<file path="src/rtl/mem_port_arbiter_if.sv">
// Two-lane load/store request bus plus the single data-memory port it is arbitrated onto.
// The master side belongs to the requesters and the memory; the slave side belongs to the arbiter.
interface mem_port_arbiter_if;
  logic        req0;
  logic        req1;
  logic        st0;
  logic        st1;
  logic [4:0]  addr0;
  logic [4:0]  addr1;
  logic [15:0] wdata0;
  logic [15:0] wdata1;
  logic [2:0]  tag0;
  logic [2:0]  tag1;
  logic        gnt0;
  logic        gnt1;
  logic        done0;
  logic        done1;
  logic [15:0] ld_data;
  logic [18:0] rd_val;
  logic        mem_en;
  logic        mem_we;
  logic [4:0]  mem_addr;
  logic [15:0] mem_wdata;
  logic [15:0] mem_rdata;
  logic        busy;

  modport master (
    output req0, req1, st0, st1, addr0, addr1, wdata0, wdata1, tag0, tag1, mem_rdata,
    input  gnt0, gnt1, done0, done1, ld_data, rd_val, mem_en, mem_we, mem_addr,
           mem_wdata, busy
  );

  modport slave (
    input  req0, req1, st0, st1, addr0, addr1, wdata0, wdata1, tag0, tag1, mem_rdata,
    output gnt0, gnt1, done0, done1, ld_data, rd_val, mem_en, mem_we, mem_addr,
           mem_wdata, busy
  );
endinterface

</file>
<file path="src/rtl/mem_port_arbiter.sv">
// Round-robin arbiter putting two load/store lanes onto one 32x16 synchronous-read memory port.
// Stores complete in one cycle; loads spend one cycle in LD_WAIT for the read data.
//
//   state   | meaning
//   IDLE    | grants allowed; a store grant stays here, a load grant moves to LD_WAIT
//   LD_WAIT | read data in flight; no grants; capture data and tag, pulse done, back to IDLE
module mem_port_arbiter (
  input  logic               clk,
  input  logic               rst_n,
  mem_port_arbiter_if.slave  bus
);

  typedef enum logic {
    IDLE    = 1'b0,
    LD_WAIT = 1'b1
  } state_t;

  state_t      state_q;
  state_t      state_d;
  logic        ptr_q;
  logic        ptr_d;
  logic        conflict;
  logic        gnt_any;
  logic        sel1;
  logic        g_st;
  logic [4:0]  g_addr;
  logic [15:0] g_wdata;
  logic [2:0]  g_tag;
  logic        pend_lane_q;
  logic [2:0]  pend_tag_q;
  logic        done0_q;
  logic        done1_q;
  logic [15:0] ld_data_q;
  logic [2:0]  rd_tag_q;

  always_comb begin
    state_d  = state_q;
    ptr_d    = ptr_q;
    gnt_any  = 1'b0;
    sel1     = 1'b0;
    // A store and another access to the same word keep program order: lane 0 goes first.
    conflict = bus.req0 & bus.req1 & (bus.addr0 == bus.addr1) & (bus.st0 | bus.st1);

    if (rst_n && (state_q == IDLE)) begin
      if (bus.req0 && bus.req1) begin
        gnt_any = 1'b1;
        sel1    = conflict ? 1'b0 : ptr_q;
      end else if (bus.req0 || bus.req1) begin
        gnt_any = 1'b1;
        sel1    = bus.req1;
      end
    end

    g_st    = sel1 ? bus.st1    : bus.st0;
    g_addr  = sel1 ? bus.addr1  : bus.addr0;
    g_wdata = sel1 ? bus.wdata1 : bus.wdata0;
    g_tag   = sel1 ? bus.tag1   : bus.tag0;

    if (gnt_any) begin
      ptr_d = ~sel1;
      if (!g_st) begin
        state_d = LD_WAIT;
      end
    end

    if (state_q == LD_WAIT) begin
      state_d = IDLE;
    end
  end

  always_ff @(posedge clk) begin
    if (!rst_n) begin
      state_q     <= IDLE;
      ptr_q       <= 1'b0;
      pend_lane_q <= 1'b0;
      pend_tag_q  <= 3'd0;
      done0_q     <= 1'b0;
      done1_q     <= 1'b0;
      ld_data_q   <= 16'd0;
      rd_tag_q    <= 3'd0;
    end else begin
      state_q <= state_d;
      ptr_q   <= ptr_d;
      done0_q <= gnt_any & g_st & ~sel1;
      done1_q <= gnt_any & g_st & sel1;
      if (gnt_any && !g_st) begin
        pend_lane_q <= sel1;
        pend_tag_q  <= g_tag;
      end
      // No grant is possible in LD_WAIT, so the load's done cannot collide with a store's.
      if (state_q == LD_WAIT) begin
        ld_data_q <= bus.mem_rdata;
        rd_tag_q  <= pend_tag_q;
        done0_q   <= ~pend_lane_q;
        done1_q   <= pend_lane_q;
      end
    end
  end

  assign bus.gnt0      = gnt_any & ~sel1;
  assign bus.gnt1      = gnt_any & sel1;
  assign bus.mem_en    = gnt_any;
  assign bus.mem_we    = gnt_any & g_st;
  assign bus.mem_addr  = gnt_any ? g_addr : 5'd0;
  assign bus.mem_wdata = (gnt_any && g_st) ? g_wdata : 16'd0;
  assign bus.done0     = done0_q;
  assign bus.done1     = done1_q;
  assign bus.ld_data   = ld_data_q;
  assign bus.rd_val    = {ld_data_q, rd_tag_q};
  assign bus.busy      = (state_q == LD_WAIT);

endmodule

</file>
<file path="src/flat_wrapper.sv">
// flat-port wrapper written by rule: the top's interface ports become plain ports
module mem_port_arbiter_flat 
  (clk, rst_n, bus_req0, bus_req1, bus_st0, bus_st1, bus_addr0, bus_addr1, bus_wdata0, bus_wdata1, bus_tag0, bus_tag1, bus_mem_rdata, bus_gnt0, bus_gnt1, bus_done0, bus_done1, bus_ld_data, bus_rd_val, bus_mem_en, bus_mem_we, bus_mem_addr, bus_mem_wdata, bus_busy);
  mem_port_arbiter_if bus_i ();
  input  logic clk;
  input  logic rst_n;
  input wire logic [$bits(bus_i.req0)-1:0] bus_req0;
  input wire logic [$bits(bus_i.req1)-1:0] bus_req1;
  input wire logic [$bits(bus_i.st0)-1:0] bus_st0;
  input wire logic [$bits(bus_i.st1)-1:0] bus_st1;
  input wire logic [$bits(bus_i.addr0)-1:0] bus_addr0;
  input wire logic [$bits(bus_i.addr1)-1:0] bus_addr1;
  input wire logic [$bits(bus_i.wdata0)-1:0] bus_wdata0;
  input wire logic [$bits(bus_i.wdata1)-1:0] bus_wdata1;
  input wire logic [$bits(bus_i.tag0)-1:0] bus_tag0;
  input wire logic [$bits(bus_i.tag1)-1:0] bus_tag1;
  input wire logic [$bits(bus_i.mem_rdata)-1:0] bus_mem_rdata;
  output wire logic [$bits(bus_i.gnt0)-1:0] bus_gnt0;
  output wire logic [$bits(bus_i.gnt1)-1:0] bus_gnt1;
  output wire logic [$bits(bus_i.done0)-1:0] bus_done0;
  output wire logic [$bits(bus_i.done1)-1:0] bus_done1;
  output wire logic [$bits(bus_i.ld_data)-1:0] bus_ld_data;
  output wire logic [$bits(bus_i.rd_val)-1:0] bus_rd_val;
  output wire logic [$bits(bus_i.mem_en)-1:0] bus_mem_en;
  output wire logic [$bits(bus_i.mem_we)-1:0] bus_mem_we;
  output wire logic [$bits(bus_i.mem_addr)-1:0] bus_mem_addr;
  output wire logic [$bits(bus_i.mem_wdata)-1:0] bus_mem_wdata;
  output wire logic [$bits(bus_i.busy)-1:0] bus_busy;
  assign bus_i.req0 = bus_req0;
  assign bus_i.req1 = bus_req1;
  assign bus_i.st0 = bus_st0;
  assign bus_i.st1 = bus_st1;
  assign bus_i.addr0 = bus_addr0;
  assign bus_i.addr1 = bus_addr1;
  assign bus_i.wdata0 = bus_wdata0;
  assign bus_i.wdata1 = bus_wdata1;
  assign bus_i.tag0 = bus_tag0;
  assign bus_i.tag1 = bus_tag1;
  assign bus_i.mem_rdata = bus_mem_rdata;
  assign bus_gnt0 = bus_i.gnt0;
  assign bus_gnt1 = bus_i.gnt1;
  assign bus_done0 = bus_i.done0;
  assign bus_done1 = bus_i.done1;
  assign bus_ld_data = bus_i.ld_data;
  assign bus_rd_val = bus_i.rd_val;
  assign bus_mem_en = bus_i.mem_en;
  assign bus_mem_we = bus_i.mem_we;
  assign bus_mem_addr = bus_i.mem_addr;
  assign bus_mem_wdata = bus_i.mem_wdata;
  assign bus_busy = bus_i.busy;
  mem_port_arbiter u_core (.clk(clk), .rst_n(rst_n), .bus(bus_i));
endmodule
</file>
<file path="config.mk">
export PLATFORM = ihp-sg13g2
export DESIGN_NAME = mem_port_arbiter_flat
export DESIGN_NICKNAME = d
export VERILOG_FILES = /design/src/rtl/mem_port_arbiter_if.sv /design/src/rtl/mem_port_arbiter.sv /design/src/flat_wrapper.sv
export SDC_FILE = /design/constraint.sdc
export NUM_CORES = 1
export LEC_CHECK = 0
export ABC_AREA = 1
export BUFFER_PORTS_ARGS = -buffer_cell sg13g2_buf_2
export CORE_ASPECT_RATIO = 1.2
export CORE_MARGIN = 24
export CORE_UTILIZATION = 44
export DETAILED_ROUTE_END_ITERATION = 12
export PLACE_DENSITY = 0.93
export REMOVE_ABC_BUFFERS = 1
export SETUP_SLACK_MARGIN = 0.3
export SLEW_MARGIN = 5
export SYNTH_ARGS = -nofsm -noshare
export SYNTH_HDL_FRONTEND = slang
export SYNTH_SLANG_ARGS = --single-unit
</file>
<file path="constraint.sdc">
create_clock -name clk -period 1.4 [get_ports clk]
set_input_delay 0.07 -clock clk [delete_from_list [all_inputs] [get_ports clk]]
set_output_delay 0.07 -clock clk [all_outputs]
set_load 0.01 [all_outputs]
</file>
==> reports/metrics.yaml, run 1 <==
cp.required_ps: 1330
cts_tree: "built"
endpoint: "bus_mem_wdata[2]"
drv_fanout: 0
synth-seq-area-share_pct: 42.9
antenna_found_initial: 0
cts_buffers: 5
netlist_area_um2: 3080
timing.rr.start: "u_core.bus.busy"
stdcell_count: 410
clkSinkCount: 27
p_int_uw: 1450
grt_pass1_wl_mm: 14.5
drc: 0
tns_ps: 0
status: "finished clean"
crit_chain: "buf_2 > inv_2 > nand2_1 > nand3_1 > nor2_2 > nand2_2 > nand2_2 > nand2_2 > nand2_2 > buf_2 > nand2_2 > nand2_2 > nand2_2 > buf_8 > a21oi_2 > buf_2"
drt_iter0_drc: 202
hold_violations: 0
syn2layout_area_growth_pct: 56.9
wl_per_cell_um: 24.8
crit_type: "in2out"
maxSlewViolCount: 0
switching_power_uw: 389
worst_ir_drop_vdd_v: 0.00165
fin_worst_skew_ps: 1.33
r2r-end: "u_core.pend_tag_q[2]"
num_rows: 23
slew_headroom_pct: 90.4
grt_usage_pct: 7.71
initial_core_util_pct: 46.5
yosys_warnings: 1
drv_cap: 0
die_y_um: 140
drt-vias-per-instance: 5.08
netlist_instances: 239
grt_max_degree: 9
drt-total-wl_mm: 10.2
n_tap_cell: 0
tightest_slew_ps: 242
crit_buf_inv: 5
fmax_mhz: 780
num_io_pins: 133
r2r_slack_ps: 160
rsz0062_at_grt: "true"
clkTransAtPathRegs_ps: 50
avgSynthCellArea_um2: 12.9
ys_ff_latch: 27
powerDensity_nw_per_um2: 379
cp.depth: 16
critPathTopFamily: "simple AND/OR/NAND/NOR gates"
grt_pass1_vias: 2044
hold_buffers: 0
portBuffers: 132
setup_viol: 0
clk_latency_ps: 200
finalNetCount: 481
min_path_type: "in2reg"
die_w_um: 124
n_antenna_cell: 0
cp-end-kind: "output port"
crit_slowest_cell: "nand2_2"
htreeDepth: 2
multi_input_area_um2: 1380
core_um2: 6640
startpoint_type: "input pin"
grt-ovfl-total: 0
n_fill_cell: 294
grt.metal4_usage_pct: 0.106
grt_util_metal3_pct: 14.2
final_area_um2: 4840
leakagePower_uw: 0.156
synth_cell_types: 20
antenna_left: 0
slowest_delay_ps: 150
startpoint: "bus_addr0[2]"
place.detailed.instances: 387
finalWeightedCongestion: 0.638
total_power_uw: 1840
sw_frac_of_total_pct: 21.2
reg2regPathDepth: 13
min_period_ps: 1280
cp_max_fo: 5
die_area_um2: 17400
drive_above_1_share_pct: 46.8
place_hpwl_mm: 8.18
grtUsagemetal2_pct: 16.7
fin_crit_sh_pct: 91.6
post_dp_cell_area_um2: 4350
grt_most_used_layer: "Metal2"
arrival_ps: 1210
regArea_um2: 1320
clkPwrFrac_pct: 15.9
vias: 2084
seqPwrFrac_pct: 61.6
cp_common_cell: "nand2_2"
clockBufferDepth: 2
power_frac_comb_pct: 22.5
cts-root-buf: "buf_4"
dr.pass1.iters: 4
==> worst min-delay path: stages <==
cell     delay (ps)
buf_2            60
inv_1            30
a21oi_1          50
==> worst min-delay path by stage <==
stage / startpoint / end / slack (ps) / depth (start not counted)
CTS: bus_mem_rdata[14] / u_core.bus.ld_data[14] / 30 / 3
global placement: bus_mem_rdata[8] / u_core.bus.ld_data[8] / 240 / 3
floorplan: rst_n / u_core.pend_tag_q[0] / 160 / 2
global route: bus_mem_rdata[11] / u_core.bus.ld_data[11] / 20 / 3
detailed placement: bus_mem_rdata[14] / u_core.bus.ld_data[14] / 250 / 3
finish: bus_mem_rdata[11] / u_core.bus.ld_data[11] / 40 / 3
==> sequential cells by signal (all words and copies together), names as in the netlist <==
signal              cells
u_core.bus.busy         1
u_core.bus.done0        1
u_core.bus.done1        1
u_core.bus.ld_data     16
u_core.pend_lane_q      1
u_core.pend_tag_q       3
u_core.ptr_q            1
u_core.rd_tag_q         3
==> Yosys cell counts <==
cell,n,share of area (%)
a21oi_1,32,9.4
a21oi_2,9,4.2
a22oi_1,1,0.35
and2_1,1,0.29
buf_1,23,5.4
buf_2,3,0.88
buf_4,1,0.47
buf_8,2,1.5
dfrbpq_1,27,43
inv_1,28,4.9
inv_2,2,0.47
inv_4,1,0.35
nand2_1,56,13
nand2_2,6,2.1
nand3_1,3,0.88
nor2_1,8,1.9
nor2b_1,6,1.8
o21ai_1,28,8.2
tiehi,1,0.24
xnor2_1,1,0.47
==> per-layer routing <==
| layer | part of all wire [%] | wire (um) | vias to the layer above |
|---|---|---|---|
| Metal5 | 0.059 | 6 | - |
| Metal4 | 4.6 | 465 | 2 |
| Metal3 | 52 | 5310 | 90 |
| Metal2 | 43 | 4380 | 916 |
| Metal1 | - | - | 1076 |
==> placed cells by master, fill, tap and decap left out, drive strengths merged <==
cell    count
buf       173
nand2      62
a21oi      41
inv        32
o21ai      28
tiehi      27
dfrbpq     27
nor2        8
nor2b       6
nand3       3
xnor2       1
and2        1
a22oi       1
==> through the flow <==
stage | worst slack (ps) | util (%) | hold WS, ps
after floorplan | -173 | - | 156
after global placement | 160 | 65.6 | 238
after detailed placement | 113 | 65.6 | 247
after CTS | 159 | 71.1 | 30.1
after global routing | 27.4 | 72.9 | 17.1
final | 118 | 72.9 | 38.8
==> layout make-up <==
cell class              count  area share (%)
repair buffers            168            34.3
multi-input cells         151            28.6
flip-flops and latches     27            27.4
tie cells                  27            4.05
inverters                  31            4.01
clock buffers               5            1.50
clock inverters             1           0.112
==> repair_timing <==
item	in CTS	in global routing
endpoints found under the hold margin	0	0
setup endpoints to repair	29	31
resized for setup	29	20
pin swaps	7	9
setup buffers	14	3
==> cell families (layout without fill, tap and decap cells) <==
family                    Yosys count  in the layout  synth area share, %
and+or+nand+nor                    80             80                 20.1
AOI/OAI and AO/OA                  70             70                 22.2
xor gates and xnor gates            1              1                0.471
buffers and inverters              60            205                 14.1
DFF                                27             27                 42.9
other                               1             27                0.235
==> power by group through the flow <==
| stage | Sequential, uW | Clock, uW | Combinational (uW) |
|---|---|---|---|
| after global placement | 1140 | 0 | 337 |
| final | 1130 | 292 | 414 |
| after global routing | 1130 | 342 | 451 |
| after detailed placement | 1140 | 0 | 347 |
| after floorplan | 1170 | 0 | 119 |
| after CTS | 1130 | 306 | 389 |
Note: power is estimated with default switching activity, not from simulation.
==> run 2, diff against run 1 <==
--- a/config.mk
+++ b/config.mk
@@ -8,10 +8,10 @@
 export ABC_AREA = 1
 export BUFFER_PORTS_ARGS = -buffer_cell sg13g2_buf_2
 export CORE_ASPECT_RATIO = 1.2
-export CORE_MARGIN = 24
-export CORE_UTILIZATION = 44
+export CORE_UTILIZATION = 45
+export CTS_BUF_LIST = sg13g2_buf_4
 export DETAILED_ROUTE_END_ITERATION = 12
-export PLACE_DENSITY = 0.93
+export PLACE_DENSITY = 0.95
 export REMOVE_ABC_BUFFERS = 1
 export SETUP_SLACK_MARGIN = 0.3
 export SLEW_MARGIN = 5
==> run 2 against run 1 <==
Cell count shrank 0.73%; critical endpoint unchanged; worst setup slack improved by 51 ps; hold slack better by 2.9 ps; global-route usage grew 0.92 points; first-iteration DRC count decreased by 3.0%; sequential cell count unchanged.
==> reports/metrics.yaml, run 2 (synthesis gave the netlist of run 1 again) <==
antenna_found_initial: 0  # unchanged
fin_worst_skew_ps: 2.24  # +0.910 ps
setup_slack_ps: 169  # +50.8 ps
maxSlewViolCount: 0  # unchanged
status: "finished clean"
portBuffers: 132  # unchanged
drive_above_1_share_pct: 46.7  # -0.15 points
setup_viol: 0  # unchanged
cts_buffers: 5  # unchanged
regArea_um2: 1320  # -0.14%
slew_headroom_pct: 90.5  # about the same
cp-end-kind: "output port"
grt-ovfl-total: 0  # unchanged
final_area_um2: 4740  # -2.0%
cp_max_fo: 5  # unchanged
arrival_ps: 1160  # -50 ps
grt_pass1_vias: 1941  # -5.0%
worst_ir_drop_vdd_v: 0.00357  # +120%
antenna_left: 0  # unchanged
n_fill_cell: 303  # +3.1%
final_cell_mix: "138 x buf_2, 52 x nand2_1, 28 x o21ai_1, 27 x dfrbpq_1, 27 x tiehi"
wl_per_cell_um: 22.7  # -8.2%
sw_frac_of_total_pct: 21.2  # -0.047 points
cts_tree: "built"
htreeDepth: 2  # unchanged
leakagePower_uw: 0.148  # -5.2%
vias: 1999  # -4.1%
post_dp_cell_area_um2: 4350  # -0.13%
clockBufferDepth: 2  # unchanged
hold_buffers: 0  # unchanged
num_rows: 23  # unchanged
final_common_cell: "buf_2"
largest_register_ffs: 16  # unchanged
startpoint_type: "input pin"
drv_cap: 0  # unchanged
rsz0062_at_grt: "true"
fmax_mhz: 812  # +4.1%
clkPwrFrac_pct: 16.0  # about the same
die_w_um: 111  # -11%
n_antenna_cell: 0  # unchanged
power_frac_comb_pct: 21.9  # -0.6 points
drt_iter0_drc: 196  # -3.0%
initial_core_util_pct: 47.4  # +0.89 points
finalNetCount: 478  # -0.62%
clkSinkCount: 27  # unchanged
drv_fanout: 0  # unchanged
switching_power_uw: 385  # -1.2%
p_int_uw: 1430  # -0.89%
drc: 0  # unchanged
min_period_ps: 1230  # -50.8 ps
die_area_um2: 13900  # -20%
final_core_util_pct: 72.8  # -0.10 points
seqPwrFrac_pct: 62.1  # +0.5 points
finalWeightedCongestion: 0.614  # -3.7%
multi_input_area_um2: 1390  # +0.66%
clkTransAtPathRegs_ps: 50  # about the same
preCtsSetupSlack_ps: 115  # +1.77 ps
core_um2: 6510  # -1.9%
cp.required_ps: 1330  # about the same
place_hpwl_mm: 7.19  # -12%
drt-vias-per-instance: 4.91  # -3.4%
tightest_slew_ps: 239  # -2.21 ps
crit_type: "in2out"
hold_slack_ps: 41.7  # +2.92 ps
grt_pass1_wl_mm: 13.1  # -9.7%
grt_usage_pct: 8.63  # +0.92 points
grt_max_degree: 9  # unchanged
dr.pass1.iters: 4  # unchanged
num_io_pins: 133  # unchanged
die_y_um: 126  # -10%
cts-root-buf: "buf_4"
min_path_type: "in2reg"
powerDensity_nw_per_um2: 383  # +1.1%
hold_violations: 0  # unchanged
syn2layout_area_growth_pct: 53.7
drt-total-wl_mm: 9.26  # -8.9%
fin_crit_sh_pct: 87.9  # -3.6 points
clk_latency_ps: 190  # about the same
n_tap_cell: 0  # unchanged
==> run 2: changes by cell type in the layout (fill, tap and decap cells not counted), moves of 2 or more <==
cell	previous run	this run
nand2_2	8	10
nand2_1	54	52
buf_8	10	6
buf_4	10	7
buf_2	134	138
==> run 2: repair_timing <==
action | CTS | global route
gates resized for setup | 25 | 18
endpoints found under the setup margin | 30 | 34
pin swaps | 7 | 5
setup buffers | 11 | 4
==> run 2: stage by stage <==
stage               power [uW]  instances  TNS, ps
floorplan                 1280        236    -3410
global placement          1470        386        0
detailed placement        1480        386        0
CTS                       1800        403        0
global route              1890        407        0
finish                    1820        407        0
==> run 2: final cells by class <==
| class | instances | share of cell area [%] |
|---|---|---|
| timing repair buffer | 165 | 32.9 |
| multi-input combinational | 151 | 29.4 |
| sequential | 27 | 27.9 |
| tie | 27 | 4.13 |
| inverter | 31 | 4.02 |
| clock buffer | 5 | 1.53 |
| clock inverter | 1 | 0.115 |
==> run 2: final timing paths <==
path / to / from / cells after the start / slack, ps
max: bus_mem_wdata[2] / bus_addr0[1] / 14 / 170
min: u_core.bus.ld_data[10] / bus_mem_rdata[10] / 3 / 40
max reg2reg: u_core.pend_tag_q[2] / u_core.bus.busy / 10 / 260
min reg2reg: u_core.rd_tag_q[1] / u_core.pend_tag_q[1] / 2 / 300
==> run 2: routing by layer <==
layer / vias to the layer above / global-route usage [%] / share of wire (%) / routed length (um)
Metal5: - / 0 / 0 / 0
Metal4: 0 / 0.174 / 2.4 / 221
Metal3: 41 / 14.3 / 47 / 4350
Metal2: 881 / 20.8 / 51 / 4690
Metal1: 1077 / - / - / -
==> run 2: power by group through the flow <==
| stage | registers [uW] | logic, uW | clock network [uW] |
|---|---|---|---|
| after floorplan | 1170 | 119 | 0 |
| after global placement | 1140 | 332 | 0 |
| after detailed placement | 1140 | 342 | 0 |
| after CTS | 1130 | 372 | 300 |
| after global routing | 1130 | 433 | 327 |
| final | 1130 | 399 | 291 |
==> run 2: worst max-delay path, cell delays in order <==
cell and delay (ps):
buf_2 60, xnor2_1 110, nand2_2 80, nor2_2 70, nand2_2 60, nand2_2 50
nand2_2 60, nand2_2 90, nand2_2 70, nand2_2 50, nand2_2 120, buf_8 120
a21oi_2 60, buf_2 100
==> run 3, diff against run 2 <==
--- a/config.mk
+++ b/config.mk
@@ -6,12 +6,12 @@
 export NUM_CORES = 1
 export LEC_CHECK = 0
 export ABC_AREA = 1
-export BUFFER_PORTS_ARGS = -buffer_cell sg13g2_buf_2
 export CORE_ASPECT_RATIO = 1.2
-export CORE_UTILIZATION = 45
+export CORE_UTILIZATION = 64
 export CTS_BUF_LIST = sg13g2_buf_4
 export DETAILED_ROUTE_END_ITERATION = 12
-export PLACE_DENSITY = 0.95
+export DONT_BUFFER_PORTS = 1
+export PLACE_DENSITY = 0.94
 export REMOVE_ABC_BUFFERS = 1
 export SETUP_SLACK_MARGIN = 0.3
 export SLEW_MARGIN = 5
==> run 3 against run 2 <==
Clock power down 3%; global-route usage rose by 1.2 points; total power fell by 6.5%; critical path depth down 7; cell count decreased by 26%; combinational power is 34% lower; core utilization grew 13 points; fmax grew 6.6%; worst setup slack better by 76 ps; routed wire length shrank 14%; sequential power about the same; hold slack improved by 31 ps; largest cell class is now multi-input combinational cells.
==> reports/metrics.yaml, run 3 (synthesis gave the netlist of run 1 again) <==
arrival_ps: 1080  # -80 ps
preCtsSetupSlack_ps: 221  # +106 ps
die_w_um: 98.4  # -11%
die_area_um2: 10900  # -21%
slowest_delay_ps: 190  # +70 ps
initial_core_util_pct: 68.3  # +21 points
n_tap_cell: 0  # unchanged
min_period_ps: 1150  # -76.5 ps
leakagePower_uw: 0.0759  # -49%
clk_latency_ps: 190  # about the same
timing.rr.start: "u_core.bus.busy"
crit_chain: "nor2_2 > buf_1 > o21ai_1 > inv_2 > nand2_2 > buf_4 > o21ai_1"
cts_buffers: 5  # unchanged
fin_worst_skew_ps: 3.74  # +1.50 ps
grt_usage_pct: 9.82  # +1.2 points
vias: 1723  # -14%
drt-vias-per-instance: 5.72  # +17%
clkTransAtPathRegs_ps: 40  # about the same
startpoint_type: "flop"
crit_slowest_cell: "dfrbpq_2"
clockBufferDepth: 2  # unchanged
sw_frac_of_total_pct: 20.0  # -1.1 points
startpoint: "u_core.bus.busy"
drv_cap: 0  # unchanged
stdcell_count: 301  # -26%
status: "finished clean"
num_rows: 19  # -17%
hold_slack_ps: 72.5  # +30.7 ps
slew_headroom_pct: 92.3  # +1.9 points
drv_fanout: 0  # unchanged
num_io_pins: 133  # unchanged
r2r_slack_ps: 250  # about the same
core_um2: 4520  # -31%
p_int_uw: 1360  # -5.2%
antenna_found_initial: 0  # unchanged
cp_max_fo: 4  # -1
grt_pass1_wl_mm: 11.5  # -12%
grt-ovfl-total: 0  # unchanged
tightest_slew_ps: 192  # -47.2 ps
final_cell_mix: "55 x nand2_1, 28 x o21ai_1, 28 x buf_1, 27 x tiehi, 26 x dfrbpq_1"
setup_viol: 0  # unchanged
drt_iter0_drc: 124  # -37%
drt-total-wl_mm: 7.95  # -14%
clkSinkCount: 27  # unchanged
hold_start: "bus_st0"
crit_buf_inv: 3  # unchanged
seqPwrFrac_pct: 67.9  # +5.8 points
finalWeightedCongestion: 0.639  # +4.1%
fmax_mhz: 866  # +6.6%
post_dp_cell_area_um2: 3110  # -28%
grt_max_degree: 23  # +14
wl_per_cell_um: 26.4  # +16%
worst_ir_drop_vdd_v: 0.00409  # +14%
dr.pass1.iters: 4  # unchanged
htreeDepth: 2  # unchanged
fin_crit_sh_pct: 82.5  # -5.5 points
cp.required_ps: 1330  # about the same
drive_above_1_share_pct: 16.6  # -30 points
drc: 0  # unchanged
portBuffers: 0  # -100%
syn2layout_area_growth_pct: 25.3
min_path_type: "in2reg"
antenna_left: 0  # unchanged
final_common_cell: "nand2_1"
final_area_um2: 3860  # -18%
tns_ps: 0  # unchanged
powerDensity_nw_per_um2: 440  # +15%
place_hpwl_mm: 5.37  # -25%
cp_common_cell: "o21ai_1"
setup_slack_ps: 246  # +76.5 ps
cts-root-buf: "buf_4"
grt_pass1_vias: 1681  # -13%
rsz0062_at_grt: "true"
power_frac_comb_pct: 15.4  # -6.5 points
switching_power_uw: 341  # -11%
die_y_um: 111  # -12%
n_antenna_cell: 0  # unchanged
cp-end-kind: "output port"
hold_violations: 0  # unchanged
crit_type: "reg2out"
critPathTopFamily: "buffers and inverters"
cts_tree: "built"
largest_register_ffs: 16  # unchanged
maxSlewViolCount: 0  # unchanged
place.detailed.instances: 249  # -35%
clkPwrFrac_pct: 16.6  # +0.6 points
finalNetCount: 372  # -22%
-- run 3: cell count changes in the layout (fill, tap and decap cells not counted), sizes merged --
cell	previous run	this run
buf	170	44
dlygate4sd3	0	20
-- run 3: path summary, 6_finish.rpt --
check / cells after the start / endpoint
setup / recovery: 7 / bus_mem_addr[4]
setup reg to reg: 11 / u_core.pend_tag_q[0]
hold / removal: 2 / u_core.pend_lane_q
hold reg to reg: 2 / u_core.rd_tag_q[0]
-- run 3: layer usage --
| layer | routed length (um) | vias to the layer above | share of wire (%) | global-route usage [%] |
|---|---|---|---|---|
| Metal2 | 3790 | 801 | 48 | 23.8 |
| Metal5 | 0 | - | 0 | 0 |
| Metal1 | - | 861 | - | - |
| Metal4 | 370 | 0 | 4.7 | 0.222 |
| Metal3 | 3790 | 61 | 48 | 16.1 |
-- run 3: through the flow --
stage / total power (uW) / utilization (%)
2_1_floorplan: 1280 / -
3_3_place_gp: 1320 / 68.9
3_5_place_dp: 1330 / 68.9
4_1_cts: 1670 / 82.2
5_1_grt: 1770 / 85.6
6_report: 1700 / 85.6
-- run 3: final cells by class --
type	instances	area, um2
clock buffers	5	72.6
clock inverters	1	5.44
inverters	31	200
repair buffers	59	695
multi-input cells	151	1370
fillers	140	651
flip-flops and latches	27	1320
tie cells	27	196
-- run 3: timing repair --
item / 4_1_cts / 5_1_grt
endpoints found under the hold margin: 26 / 1
setup buffers: 13 / 10
gates resized for setup: 24 / 13
setup endpoints to repair: 27 / 36
pin swaps: 7 / 3
hold buffers: 19 / 1
cloned: 0 / 0
-- run 3: power by group through the flow --
stage	logic, uW	registers (uW)	clock network, uW
final	262	1150	283
after detailed placement	163	1170	0
after global placement	158	1170	0
after CTS	230	1150	290
after floorplan	119	1170	0
after global routing	289	1160	323
